This run uses the IHP SG13G2 PDK with a modified .lib file. The gates' delay, capacitance and power values were changed, so the results differ from those of the original IHP SG13G2. The other PDK files (.lef, .gds, wire RC) are unchanged.

[config.mk]
export PLATFORM = ihp-sg13g2
export DESIGN_NAME = regfile_wb_sb_flat
export DESIGN_NICKNAME = d
export VERILOG_FILES = /design/src/rtl/regfile_wb_sb_if.sv /design/src/rtl/regfile_wb_sb.sv /design/src/flat_wrapper.sv
export SDC_FILE = /design/constraint.sdc
export NUM_CORES = 2
export LEC_CHECK = 0
export ABC_CLOCK_PERIOD_IN_PS = 3000
export BUFFER_PORTS_ARGS = -buffer_cell sg13g2_buf_2
export CAP_MARGIN = 10
export CORE_UTILIZATION = 50
export DETAILED_ROUTE_END_ITERATION = 10
export LIB_FILES = /design/modified/sg13g2_stdcell_typ_1p20V_25C.lib
export PLACE_DENSITY_LB_ADDON = 0.1
export SKIP_LAST_GASP = 1
export SYNTH_ARGS = -nofsm -noshare
export SYNTH_HDL_FRONTEND = slang
export SYNTH_SLANG_ARGS = --single-unit
[constraint.sdc]
create_clock -name c -period 3 [get_ports c]
set_clock_uncertainty 0.15 [all_clocks]
set_input_delay 0.6 -clock c [delete_from_list [all_inputs] [get_ports c]]
set_output_delay 0.6 -clock c [all_outputs]
set_load 0.05 [all_outputs]
[src/rtl/regfile_wb_sb_if.sv]
// Issue/writeback bus for regfile_wb_sb.
// The master drives read, issue and writeback requests; the slave returns read data and stall.
interface regfile_wb_sb_if #(
    parameter int unsigned DW = 32
);
    logic          rd_en;
    logic [4:0]    rs1_addr;
    logic [4:0]    rs2_addr;
    logic [DW-1:0] rs1_data;
    logic [DW-1:0] rs2_data;
    logic          iss_en;
    logic [4:0]    iss_rd;
    logic          wb_en;
    logic [4:0]    wb_addr;
    logic [DW-1:0] wb_data;
    logic          stall;

    modport master (
        output rd_en, rs1_addr, rs2_addr, iss_en, iss_rd, wb_en, wb_addr, wb_data,
        input  rs1_data, rs2_data, stall
    );

    modport slave (
        input  rd_en, rs1_addr, rs2_addr, iss_en, iss_rd, wb_en, wb_addr, wb_data,
        output rs1_data, rs2_data, stall
    );
endinterface

[src/rtl/regfile_wb_sb.sv]
// Writeback-side 32x32 register file with two registered read ports and a busy-bit scoreboard.
// Define REGFILE_WB_BYPASS_EN to forward same-cycle writeback data to the read ports.
module regfile_wb_sb #(
    parameter int unsigned NREG = 32,
    parameter int unsigned DW   = 32
) (
    input  logic           c,
    input  logic           rst_n,
    regfile_wb_sb_if.slave bus
);
    logic [DW-1:0]   r_mem [NREG];
    logic [NREG-1:0] r_busy;
    logic [DW-1:0]   r_rs1_data;
    logic [DW-1:0]   r_rs2_data;

    logic          w_wb_live;
    logic          w_hit1;
    logic          w_hit2;
    logic          w_haz1;
    logic          w_haz2;
    logic          w_stall;
    logic [DW-1:0] w_rd1;
    logic [DW-1:0] w_rd2;

    assign w_wb_live = bus.wb_en && (bus.wb_addr != 5'd0);

`ifdef REGFILE_WB_BYPASS_EN
    assign w_hit1 = w_wb_live && (bus.wb_addr == bus.rs1_addr);
    assign w_hit2 = w_wb_live && (bus.wb_addr == bus.rs2_addr);
`else
    assign w_hit1 = 1'b0;
    assign w_hit2 = 1'b0;
`endif

    // A source is hazardous while its producer is in flight, unless forwarded this cycle.
    assign w_haz1  = (bus.rs1_addr != 5'd0) && r_busy[bus.rs1_addr] && !w_hit1;
    assign w_haz2  = (bus.rs2_addr != 5'd0) && r_busy[bus.rs2_addr] && !w_hit2;
    assign w_stall = bus.rd_en && (w_haz1 || w_haz2);

    assign w_rd1 = w_hit1 ? bus.wb_data :
                   (bus.rs1_addr == 5'd0) ? '0 : r_mem[bus.rs1_addr];
    assign w_rd2 = w_hit2 ? bus.wb_data :
                   (bus.rs2_addr == 5'd0) ? '0 : r_mem[bus.rs2_addr];

    always_ff @(posedge c) begin
        if (!rst_n) begin
            for (int i = 0; i < int'(NREG); i++) begin
                r_mem[i] <= '0;
            end
            r_busy     <= '0;
            r_rs1_data <= '0;
            r_rs2_data <= '0;
        end else begin
            if (w_wb_live) begin
                r_mem[bus.wb_addr] <= bus.wb_data;
            end
            if (bus.rd_en && !w_stall) begin
                r_rs1_data <= w_rd1;
                r_rs2_data <= w_rd2;
            end
            // Clear before set so a new producer supersedes the completing one.
            if (w_wb_live) begin
                r_busy[bus.wb_addr] <= 1'b0;
            end
            if (bus.iss_en && !w_stall && (bus.iss_rd != 5'd0)) begin
                r_busy[bus.iss_rd] <= 1'b1;
            end
        end
    end

    assign bus.rs1_data = r_rs1_data;
    assign bus.rs2_data = r_rs2_data;
    assign bus.stall    = w_stall;
endmodule

[src/flat_wrapper.sv]
// flat-port wrapper written by rule: the top's interface ports become plain ports
module regfile_wb_sb_flat 
#(
    parameter int unsigned NREG = 32,
    parameter int unsigned DW   = 32
)
  (c, rst_n, bus_rd_en, bus_rs1_addr, bus_rs2_addr, bus_iss_en, bus_iss_rd, bus_wb_en, bus_wb_addr, bus_wb_data, bus_rs1_data, bus_rs2_data, bus_stall);
  regfile_wb_sb_if #(.DW(DW)) bus_i ();
  input  logic c;
  input  logic rst_n;
  input wire logic [$bits(bus_i.rd_en)-1:0] bus_rd_en;
  input wire logic [$bits(bus_i.rs1_addr)-1:0] bus_rs1_addr;
  input wire logic [$bits(bus_i.rs2_addr)-1:0] bus_rs2_addr;
  input wire logic [$bits(bus_i.iss_en)-1:0] bus_iss_en;
  input wire logic [$bits(bus_i.iss_rd)-1:0] bus_iss_rd;
  input wire logic [$bits(bus_i.wb_en)-1:0] bus_wb_en;
  input wire logic [$bits(bus_i.wb_addr)-1:0] bus_wb_addr;
  input wire logic [$bits(bus_i.wb_data)-1:0] bus_wb_data;
  output wire logic [$bits(bus_i.rs1_data)-1:0] bus_rs1_data;
  output wire logic [$bits(bus_i.rs2_data)-1:0] bus_rs2_data;
  output wire logic [$bits(bus_i.stall)-1:0] bus_stall;
  assign bus_i.rd_en = bus_rd_en;
  assign bus_i.rs1_addr = bus_rs1_addr;
  assign bus_i.rs2_addr = bus_rs2_addr;
  assign bus_i.iss_en = bus_iss_en;
  assign bus_i.iss_rd = bus_iss_rd;
  assign bus_i.wb_en = bus_wb_en;
  assign bus_i.wb_addr = bus_wb_addr;
  assign bus_i.wb_data = bus_wb_data;
  assign bus_rs1_data = bus_i.rs1_data;
  assign bus_rs2_data = bus_i.rs2_data;
  assign bus_stall = bus_i.stall;
  regfile_wb_sb #(.NREG(NREG), .DW(DW)) u_core (.c(c), .rst_n(rst_n), .bus(bus_i));
endmodule
[ihp-sg13g2_excerpts/config.mk]
# Some lines of ihp-sg13g2/config.mk
# The design's config.mk overrides what is set with ?=.
export DONT_USE_CELLS += \
sg13g2_lgcp_1 \
sg13g2_sighold \
sg13g2_slgcp_1 \
sg13g2_dfrbp_2
export IO_PLACER_V ?= Metal2
export IO_PLACER_H ?= Metal3
export MIN_ROUTING_LAYER    ?= Metal2
export MAX_ROUTING_LAYER    ?= Metal5
[ihp-sg13g2_excerpts/tech.lef]
# Some lines of ihp-sg13g2/lef/sg13g2_tech.lef
LAYER Metal1
  TYPE ROUTING ;
  DIRECTION HORIZONTAL ;
  PITCH 0.42 ;
  WIDTH 0.16 ;
END Metal1
LAYER Metal2
  TYPE ROUTING ;
  DIRECTION VERTICAL ;
  PITCH 0.48 ;
  WIDTH 0.20 ;
END Metal2
LAYER Metal3
  TYPE ROUTING ;
  DIRECTION HORIZONTAL ;
  PITCH 0.42 ;
  WIDTH 0.20 ;
END Metal3
LAYER Metal4
  TYPE ROUTING ;
  DIRECTION VERTICAL ;
  PITCH 0.48 ;
  WIDTH 0.20 ;
END Metal4
LAYER Metal5
  TYPE ROUTING ;
  DIRECTION HORIZONTAL ;
  PITCH 0.42 ;
  WIDTH 0.20 ;
END Metal5
# Some lines of ihp-sg13g2/lef/sg13g2_stdcell.lef
SITE CoreSite
  CLASS CORE ;
  SIZE 0.48 BY 3.78 ;
END CoreSite
[ihp-sg13g2_excerpts/setRC.tcl]
# Some lines of ihp-sg13g2/setRC.tcl
# Resistance in kohm and capacitance in pF, per um of wire. Final timing uses extracted values instead.
set_layer_rc -layer Metal2 -resistance 2.53519E-03 -capacitance 1.69121E-04
set_layer_rc -layer Metal3 -resistance 1.54329E-03 -capacitance 1.82832E-04
set_layer_rc -layer Metal4 -resistance 6.31424E-04 -capacitance 1.66454E-04
set_layer_rc -layer Metal5 -resistance 6.84051E-04 -capacitance 8.57431E-05
set_wire_rc -signal -resistance 2.07259E-03 -capacitance 1.73072E-04
set_wire_rc -clock -resistance 2.48603E-03 -capacitance 1.44812E-04
[ihp-sg13g2_excerpts/modified/cells.lib]
/* modified .lib (not the original values) */
/* Excerpt of the modified library that the flow read. It holds, for a selection of cell families,
   the type with the most instances after synthesis. Some cells of the worst setup path after layout
   are included. Delay tables are given for some arcs of that path, cut to the rows and columns near
   its slews and loads. Where several tables fit an arc's edges, the slowest sets its delay; tables
   that set no delay on this path are left out. The other tables are samples, cut to their first
   index points. Other cells, attributes and tables are omitted. */
/* /design/modified/sg13g2_stdcell_typ_1p20V_25C.lib (modified) */
library (sg13g2_stdcell_typ_1p20V_25C) {
  delay_model : table_lookup;
  capacitive_load_unit (1,pf);
  leakage_power_unit : "1pW";
  time_unit : "1ns";
  voltage_unit : "1V";
  input_threshold_pct_fall : 50;
  input_threshold_pct_rise : 50;
  nom_voltage : 1.2;
  output_threshold_pct_fall : 50;
  output_threshold_pct_rise : 50;
  slew_lower_threshold_pct_fall : 20;
  slew_lower_threshold_pct_rise : 20;
  slew_upper_threshold_pct_fall : 80;
  slew_upper_threshold_pct_rise : 80;
  power_lut_template (POWER_7x7ds1) {
    variable_1 : input_transition_time;
    variable_2 : total_output_net_capacitance;
  }
  lu_table_template (TIMING_DELAY_7x7ds1) {
    variable_1 : input_net_transition;
    variable_2 : total_output_net_capacitance;
  }
  power_lut_template (passive_POWER_7x1ds1) {
    variable_1 : input_transition_time;
  }
  cell (sg13g2_a22oi_1) {
    area : 10.8486;
    cell_leakage_power : 95.8169;
    pin (Y) {
      direction : "output";
      function : "!((A1*A2)+(B1*B2))";
      timing () {
        related_pin : "B1";
        timing_sense : negative_unate;
        timing_type : combinational;
        when : "(A1 * !A2)";
        cell_rise (TIMING_DELAY_7x7ds1) {
          index_1 ("0.0186, 0.0966");
          index_2 ("0.0234, 0.039, 0.0648");
          values ( \
            "0.147642, 0.217999, 0.334164", \
            "0.175677, 0.246251, 0.362575" \
          );
        }
      }
      internal_power () {
        related_pin : "B2";
        rise_power (POWER_7x7ds1) {
          index_1 ("0.0186, 0.0966, 0.174");
          index_2 ("0.001, 0.0234");
          values ( \
            "0.00276063, 0.00302131", \
            "0.00247813, 0.00278008", \
            "0.00253404, 0.00275938" \
          );
        }
      }
    }
    pin (A1) {
      direction : "input";
      capacitance : 0.00238978;
    }
    pin (A2) {
      direction : "input";
      capacitance : 0.00238368;
    }
    pin (B1) {
      direction : "input";
      capacitance : 0.00233916;
    }
    pin (B2) {
      direction : "input";
      capacitance : 0.00232185;
    }
  }
  cell (sg13g2_and2_1) {
    area : 9.072;
    cell_leakage_power : 101.831;
    pin (X) {
      direction : "output";
      function : "(A*B)";
      timing () {
        related_pin : "A";
        timing_sense : positive_unate;
        timing_type : combinational;
        cell_rise (TIMING_DELAY_7x7ds1) {
          index_1 ("0.0186, 0.0966");
          index_2 ("0.001, 0.0234, 0.039");
          values ( \
            "0.0590048, 0.120223, 0.159119", \
            "0.0876536, 0.149738, 0.188566" \
          );
        }
      }
    }
    pin (A) {
      direction : "input";
      capacitance : 0.00180522;
    }
    pin (B) {
      direction : "input";
      capacitance : 0.00180065;
    }
  }
  cell (sg13g2_buf_1) {
    area : 7.2576;
    cell_leakage_power : 138.999;
    pin (X) {
      direction : "output";
      function : "A";
      timing () {
        related_pin : "A";
        timing_sense : positive_unate;
        timing_type : combinational;
        cell_rise (TIMING_DELAY_7x7ds1) {
          index_1 ("0.0966, 0.174");
          index_2 ("0.0234, 0.039, 0.0648, 0.108");
          values ( \
            "0.114906, 0.148514, 0.203811, 0.296468", \
            "0.1315, 0.165044, 0.220435, 0.312968" \
          );
        }
      }
    }
    pin (A) {
      direction : "input";
      capacitance : 0.00174281;
    }
  }
  cell (sg13g2_buf_2) {
    area : 9.072;
    pin (X) {
      direction : "output";
      function : "A";
      timing () {
        related_pin : "A";
        timing_sense : positive_unate;
        timing_type : combinational;
        cell_fall (TIMING_DELAY_7x7ds1) {
          index_1 ("0.0186, 0.0966");
          index_2 ("0.0468, 0.078");
          values ( \
            "0.0943774, 0.121434", \
            "0.123315, 0.150436" \
          );
        }
      }
    }
    pin (A) {
      direction : "input";
      capacitance : 0.00201683;
    }
  }
  cell (sg13g2_dfrbpq_1) {
    area : 48.9888;
    cell_leakage_power : 576.883;
    pin (Q) {
      direction : "output";
      function : "IQ";
      timing () {
        related_pin : "CLK";
        timing_sense : non_unate;
        timing_type : rising_edge;
        cell_rise (TIMING_DELAY_7x7ds1) {
          index_1 ("0.0186, 0.0966, 0.174");
          index_2 ("0.001, 0.0234, 0.039");
          values ( \
            "0.15006, 0.212694, 0.254277", \
            "0.186128, 0.249314, 0.291009", \
            "0.21077, 0.27384, 0.315524" \
          );
        }
      }
    }
    pin (CLK) {
      direction : "input";
      capacitance : 0.00288047;
      internal_power () {
        rise_power (passive_POWER_7x1ds1) {
          index_1 ("0.0186, 0.0966");
          values ( \
            "0.0142504, 0.013752" \
          );
        }
      }
    }
    pin (D) {
      direction : "input";
      capacitance : 0.0014764;
    }
    pin (RESET_B) {
      direction : "input";
      capacitance : 0.00529013;
    }
    ff (IQ,IQN) {
      clear : "RESET_B'";
      clocked_on : "CLK";
      next_state : "D";
    }
  }
  cell (sg13g2_inv_1) {
    area : 5.4432;
    cell_leakage_power : 40.322;
    pin (Y) {
      direction : "output";
      function : "!(A)";
      timing () {
        related_pin : "A";
        timing_sense : negative_unate;
        timing_type : combinational;
        cell_rise (TIMING_DELAY_7x7ds1) {
          index_1 ("0.0186, 0.0966, 0.174");
          index_2 ("0.001, 0.0234");
          values ( \
            "0.013984, 0.0577299", \
            "0.0270867, 0.0866177", \
            "0.0336323, 0.1095" \
          );
        }
      }
    }
    pin (A) {
      direction : "input";
      capacitance : 0.00243733;
    }
  }
  cell (sg13g2_mux4_1) {
    area : 38.1024;
    cell_leakage_power : 376.63;
    pin (X) {
      direction : "output";
      function : "(A0*(!S0*!S1))+(A1*(S0*!S1))+(A2*(!S0*S1))+(A3*(S0*S1))";
      timing () {
        related_pin : "S1";
        timing_sense : negative_unate;
        timing_type : combinational;
        when : "(A0 * !A2 * !S0)";
        cell_fall (TIMING_DELAY_7x7ds1) {
          index_1 ("0.0966, 0.174");
          index_2 ("0.001, 0.0234");
          values ( \
            "0.154518, 0.240517", \
            "0.178187, 0.263678" \
          );
        }
      }
      internal_power () {
        related_pin : "S1";
        rise_power (POWER_7x7ds1) {
          index_1 ("0.0186, 0.0966");
          index_2 ("0.001, 0.0234, 0.039");
          values ( \
            "0.00691592, 0.00719417, 0.00723667", \
            "0.00718878, 0.00752581, 0.00754795" \
          );
        }
      }
    }
    pin (A0) {
      direction : "input";
      capacitance : 0.00275458;
    }
    pin (A1) {
      direction : "input";
      capacitance : 0.00273214;
    }
    pin (A2) {
      direction : "input";
      capacitance : 0.00275324;
    }
    pin (A3) {
      direction : "input";
      capacitance : 0.00281438;
    }
    pin (S0) {
      direction : "input";
      capacitance : 0.00816629;
    }
    pin (S1) {
      direction : "input";
      capacitance : 0.00496787;
    }
  }
  cell (sg13g2_nand2_1) {
    area : 7.2576;
    cell_leakage_power : 70.6837;
    pin (Y) {
      direction : "output";
      function : "!(A*B)";
    }
    pin (A) {
      direction : "input";
      capacitance : 0.00239532;
    }
    pin (B) {
      direction : "input";
      capacitance : 0.00247184;
    }
  }
  cell (sg13g2_nand2b_1) {
    area : 9.072;
    pin (Y) {
      direction : "output";
      function : "!(!A_N*B)";
      timing () {
        related_pin : "A_N";
        timing_sense : positive_unate;
        timing_type : combinational;
        cell_fall (TIMING_DELAY_7x7ds1) {
          index_1 ("0.0186, 0.0966, 0.174");
          index_2 ("0.001, 0.0234");
          values ( \
            "0.0695418, 0.176141", \
            "0.105292, 0.212551", \
            "0.127472, 0.23506" \
          );
        }
      }
    }
    pin (A_N) {
      direction : "input";
      capacitance : 0.00186101;
    }
    pin (B) {
      direction : "input";
      capacitance : 0.00251106;
    }
  }
  cell (sg13g2_nor2_1) {
    area : 7.2576;
    cell_leakage_power : 54.7295;
    pin (Y) {
      direction : "output";
      function : "!(A+B)";
      timing () {
        related_pin : "B";
        timing_sense : negative_unate;
        timing_type : combinational;
        cell_fall (TIMING_DELAY_7x7ds1) {
          index_1 ("0.0966, 0.174, 0.3294");
          index_2 ("0.001, 0.0234");
          values ( \
            "0.0406047, 0.112594", \
            "0.051271, 0.144908", \
            "0.064737, 0.193225" \
          );
        }
      }
    }
    pin (A) {
      direction : "input";
      capacitance : 0.00294946;
    }
    pin (B) {
      direction : "input";
      capacitance : 0.00283149;
    }
  }
  cell (sg13g2_o21ai_1) {
    area : 9.072;
    cell_leakage_power : 148.169;
    pin (Y) {
      direction : "output";
      function : "!((A1+A2)*B1)";
      timing () {
        related_pin : "B1";
        timing_sense : negative_unate;
        timing_type : combinational;
        when : "(!A1 * A2)";
        cell_rise (TIMING_DELAY_7x7ds1) {
          index_1 ("0.0186, 0.0966, 0.174");
          index_2 ("0.001, 0.0234");
          values ( \
            "0.0251628, 0.0997085", \
            "0.0479923, 0.141366", \
            "0.0600118, 0.176112" \
          );
        }
      }
    }
    pin (A1) {
      direction : "input";
      capacitance : 0.00337155;
    }
    pin (A2) {
      direction : "input";
      capacitance : 0.0033406;
    }
    pin (B1) {
      direction : "input";
      capacitance : 0.00320963;
    }
  }
  cell (sg13g2_or2_1) {
    area : 9.072;
    cell_leakage_power : 121.789;
    pin (X) {
      direction : "output";
      function : "(A+B)";
      timing () {
        related_pin : "A";
        timing_sense : positive_unate;
        timing_type : combinational;
        cell_rise (TIMING_DELAY_7x7ds1) {
          index_1 ("0.0186, 0.0966, 0.174");
          index_2 ("0.001, 0.0234, 0.039");
          values ( \
            "0.03382, 0.0734046, 0.0994644", \
            "0.0561182, 0.0960168, 0.122108", \
            "0.0704982, 0.110918, 0.136985" \
          );
        }
      }
    }
    pin (A) {
      direction : "input";
      capacitance : 0.001975;
    }
    pin (B) {
      direction : "input";
      capacitance : 0.0018377;
    }
  }
  cell (sg13g2_tiehi) {
    area : 7.2576;
    cell_leakage_power : 75.4859;
    pin (L_HI) {
      direction : "output";
      function : "1";
    }
  }
}
Results with the modified .lib:
---- Cells and area after synthesis, for the excerpt's cell types ----
instances and area
  cell              number  total area (um2)
  dfrbpq_1          1087    53250.8
  a22oi_1           925     10035.0
  inv_1             902     4909.8
  mux4_1            491     18708.3
  buf_1             424     3077.2
  nand2_1           384     2786.9
  o21ai_1           359     3256.8
  buf_2             164     1487.8
  nand2b_1          89      807.4
  nor2_1            72      522.5
  and2_1            50      453.6
  or2_1             10      90.7
  tiehi             1       7.3
  other types (19)  537     7655.0
  total             5495    107049.1

---- Worst setup path after layout, arc by arc ----
Loads are pin plus wire capacitance. Wire resistance can move a delay away from a plain table lookup.
launch
  path type ............................... input -> output
  input arrival ........................... 0.6000 ns
arc by arc
  cell      pins      transitions   wire delay to the input (ns)  slew at the input (ns)  fanout  load (pF)  cell delay (ns)
  buf_2     A -> X    rise -> rise  0.0000                        0.0001                  7       0.0592     0.1018
  buf_1     A -> X    rise -> rise  0.0028                        0.0979                  6       0.0510     0.1737
  buf_1     A -> X    rise -> rise  0.0014                        0.1633                  5       0.0347     0.1530
  mux4_1    S1 -> X   rise -> fall  0.0005                        0.1137                  1       0.0035     0.1694
  nand2b_1  A_N -> Y  fall -> fall  0.0000                        0.0435                  1       0.0046     0.0980
  o21ai_1   B1 -> Y   fall -> rise  0.0000                        0.0516                  1       0.0084     0.0619
  a22oi_1   B2 -> Y   rise -> fall  0.0001                        0.1117                  2       0.0067     0.0715
  a22oi_1   B1 -> Y   fall -> rise  0.0000                        0.0606                  5       0.0280     0.1830
  nor2_1    B -> Y    rise -> fall  0.0006                        0.2042                  2       0.0121     0.1034
  buf_2     A -> X    fall -> fall  0.0002                        0.0746                  1       0.0546     0.1213
end of the path
  arrival time ............................ 1.8436 ns
  required time ........................... 2.2500 ns
  slack ................................... 0.4064 ns

Results with the modified .lib:
==> metrics.md <==
| Metric | Value |
|---|---|
| Outcome | finished, violations left |
| Failing checks | fanout limit |
| CTS resizes | 0 |
| Setup TNS | 0 ns |
| Final Non-Filler Cells | 7100 |
| Die height | 498 um |
| Worst skew pair latency | 0.29 ns |
| Count of cell types in the netlist | 32 |
| Die area | 248000 um^2 |
| Yosys warning count | 1 |
| Sequential Power Share | 64.7% |
| RSZ-0062 raised after global routing | false |
| Tmin final | 2.59 ns |
| Vias per std cell | 6.69 |
| Overall routing resource usage | 14.7% |
| NetSw | 5860 uW |
| Max-cap violations | 0 |
| P&R area growth vs syn | 16.9% |
| Post-route ant nets | 0 |
| I/O pins | 122 |
| CTS Buffer Depth | 4 |
| Arrival time worst endpoint | 1.84 ns |
| VDD IR max | 7.55 mV |
| CTS tree | built |
| CTS Buf Count | 185 |
| Register area share after synthesis | 49.7% |
| Crit Path Class | in -> out |
| Sink Count | 1087 |
| Post-synthesis cell area | 107000 um^2 |
| Clock transition at path regs | 0.02 ns |
| CP delay by family, top | buffers and inverters |
| Clk network pwr share | 29.4% |
| Max_slew headroom | 68.2% |
| Share of post-route cells with drive strength above 1 | 5.82% |
| # diodes | 0 |
| Slew Limit Fails | 0 |
| Vias in the first global route | 47419 |
| Post-layout util | 58.7% |
| Hold_buf cts | 0 |
| DR WL Metal3 | 140000 um |
| Placed cell count | 6906 |
| Routed wl Metal4 | 14100 um |
| Fin nets | 7150 |
| Leak | 7.66 uW |
| Largest net degree at the start of global routing | 17 |
| Worst EP required | 2.25 ns |
| Least-Margin Pin Slew | 0.797 ns |
| Main flop type after synthesis | dfrbpq_1 |
| Final Hold Viols | 0 |
| Max incr delay on CP | 0.18 ns |
| Setup Fix Bufs, Post-CTS | 0 |
| Initial DRC count | 3220 |
| Max-fanout violation count | 1 |
| Die Wd | 498 um |
| Remaining DRCs | 0 |
| Synthesized area per cell | 19.5 um^2 |
| Via count | 47512 |
| Number of setup violations in the final report | 0 |
| Initial cell density of the core | 50.2% |
| Placer congestion estimate | 0.533 |
| Htree depth | 5 |
| Drt pass-1 iters | 5 |
| Switching power share of the total | 14.8% |
| Initial antenna violation count | 1 |
| Clk root buf | buf_16 |
| Num rows | 122 |
| Final wirelength | 292000 um |
| Post-Place Setup Slack | 0.232 ns |
| Synth top area share | 49.7% |
| Worst setup EP type | primary output |
| Total power | 39600 uW |
| Slowest CP cell | a22oi_1 |
| Synth area leaders | dfrbpq_1, mux4_1, a22oi_1, inv_1, o21ai_1 |
| Placeable Area | 213000 um^2 |
| CP startpoint kind | input port |
| Pwr Density | 317 nW/um^2 |
| Final Worst Setup Slack | 0.406 ns |
| First-pass GRT wire length | 410000 um |
| Top-count cell post-synth | dfrbpq_1 |
| Synth area leader | dfrbpq_1 |
| Power Internal | 33800 uW |
| Wire length on Metal2 | 137000 um |
| Synthesized flop and latch total | 1087 |
| Port Buffers | 121 |
| Worst Hold Class | reg -> reg |
| Gr ovfl total | 0 |
| Buf/Inv on CP | 4 |
| Crit-path max FO | 7 |
| Syn Inst Count | 5495 |
| Wire per inst | 41.1 um |
| Comb power frac | 5.8% |
| Fraction of the cycle the final worst path needs | 86.5% |
| Taps Inserted | 0 |
| Maximum clock rate | 0.386 GHz |
| Hpwl dp | 230000 um |
| Commonest cells in the netlist | dfrbpq_1, a22oi_1, inv_1 |
| Sequence of cells on the critical path | buf_2 > buf_1 > buf_1 > mux4_1 > nand2b_1 > o21ai_1 > a22oi_1 > a22oi_1 > nor2_1 > buf_2 |
[kinds of logic (layout without fill, tap and decap cells)]
family / after synthesis / count (layout) / synth area share [%]
other: 1 / 1087 / 0.00678
AND/OR/NAND/NOR: 707 / 707 / 5.27
buffers and inverters: 1577 / 2096 / 10.4
flip-flops: 1087 / 1087 / 49.7
multiplexers: 664 / 664 / 20.4
AO/OA/AOI/OAI: 1459 / 1459 / 14.2
[area by class of cell]
class	instances	area (um^2)
clock buffer	194	8770
tie	1087	7890
sequential	1087	53300
inverter	902	4910
fill	10967	88000
timing repair buffer	1000	7650
multi-input combinational	2830	42700
[worst reg2reg max path, stage by stage (launching register included)]
cell	delay, ns
dfrbpq_1	0.19
mux2_1	0.15
mux4_1	0.22
o21ai_1	0.09
nand3_1	0.12
a22oi_1	0.19
nand2_2	0.36
buf_1	0.20
mux2_1	0.17
[routing by layer]
| layer | GRT usage, % | up-vias | share of wire (%) |
|---|---|---|---|
| Metal1 | - | 23039 | - |
| Metal2 | 33.2 | 22690 | 47 |
| Metal3 | 25.6 | 1737 | 48 |
| Metal5 | 0.116 | - | 0.31 |
| Metal4 | 0.559 | 46 | 4.8 |
[registers in the layout (all words and copies together) (netlist names)]
signal               cells
u_core.bus.rs1_data     32
u_core.bus.rs2_data     32
u_core.r_busy           31
u_core.r_mem           992
[power groups by stage]
stage / combinational (uW) / sequential (uW) / clock, uW
after floorplan: 1580 / 25800 / 0
after global placement: 2240 / 25800 / 0
after detailed placement: 2250 / 25800 / 0
after CTS: 2250 / 25700 / 11600
after global routing: 2440 / 25700 / 12200
final: 2310 / 25700 / 11700
[cells in the final DEF (no fill, tap or decap), drive strengths merged]
| cell type | instances |
|---|---|
| nor4 | 1 |
| nand4 | 3 |
| or4 | 2 |
| nand3b | 1 |
| nand3 | 51 |
| dfrbpq | 1087 |
| and3 | 4 |
| inv | 902 |
| o21ai | 359 |
| and2 | 50 |
| a21o | 6 |
| mux2 | 173 |
| buf | 1194 |
| nor3 | 15 |
| and4 | 2 |
| a22oi | 925 |
| nand2b | 89 |
| a221oi | 50 |
| nor2b | 22 |
| tiehi | 1087 |
| or2 | 10 |
| nand2 | 385 |
| mux4 | 491 |
| a21oi | 119 |
| nor2 | 72 |
[stage by stage]
step	hold WS (ns)	cell area, um^2
global route	0.139	125000
finish	0.128	125000
floorplan	0.108	115000
detailed placement	0.121	116000
CTS	0.128	125000
global placement	0.120	116000
[final timing paths]
check                     startpoint                       to  slack, ns  cells after the start
setup reg to reg   u_core.r_busy[30]  u_core.bus.rs1_data[30]       1.05                      8
setup / recovery     bus_rs1_addr[0]                bus_stall       0.41                     10
hold reg to reg   u_core.r_mem[8][4]       u_core.r_mem[8][4]       0.13                      2
hold / removal    u_core.r_mem[8][4]       u_core.r_mem[8][4]       0.13                      2
Power figures use the tool's default switching activity.
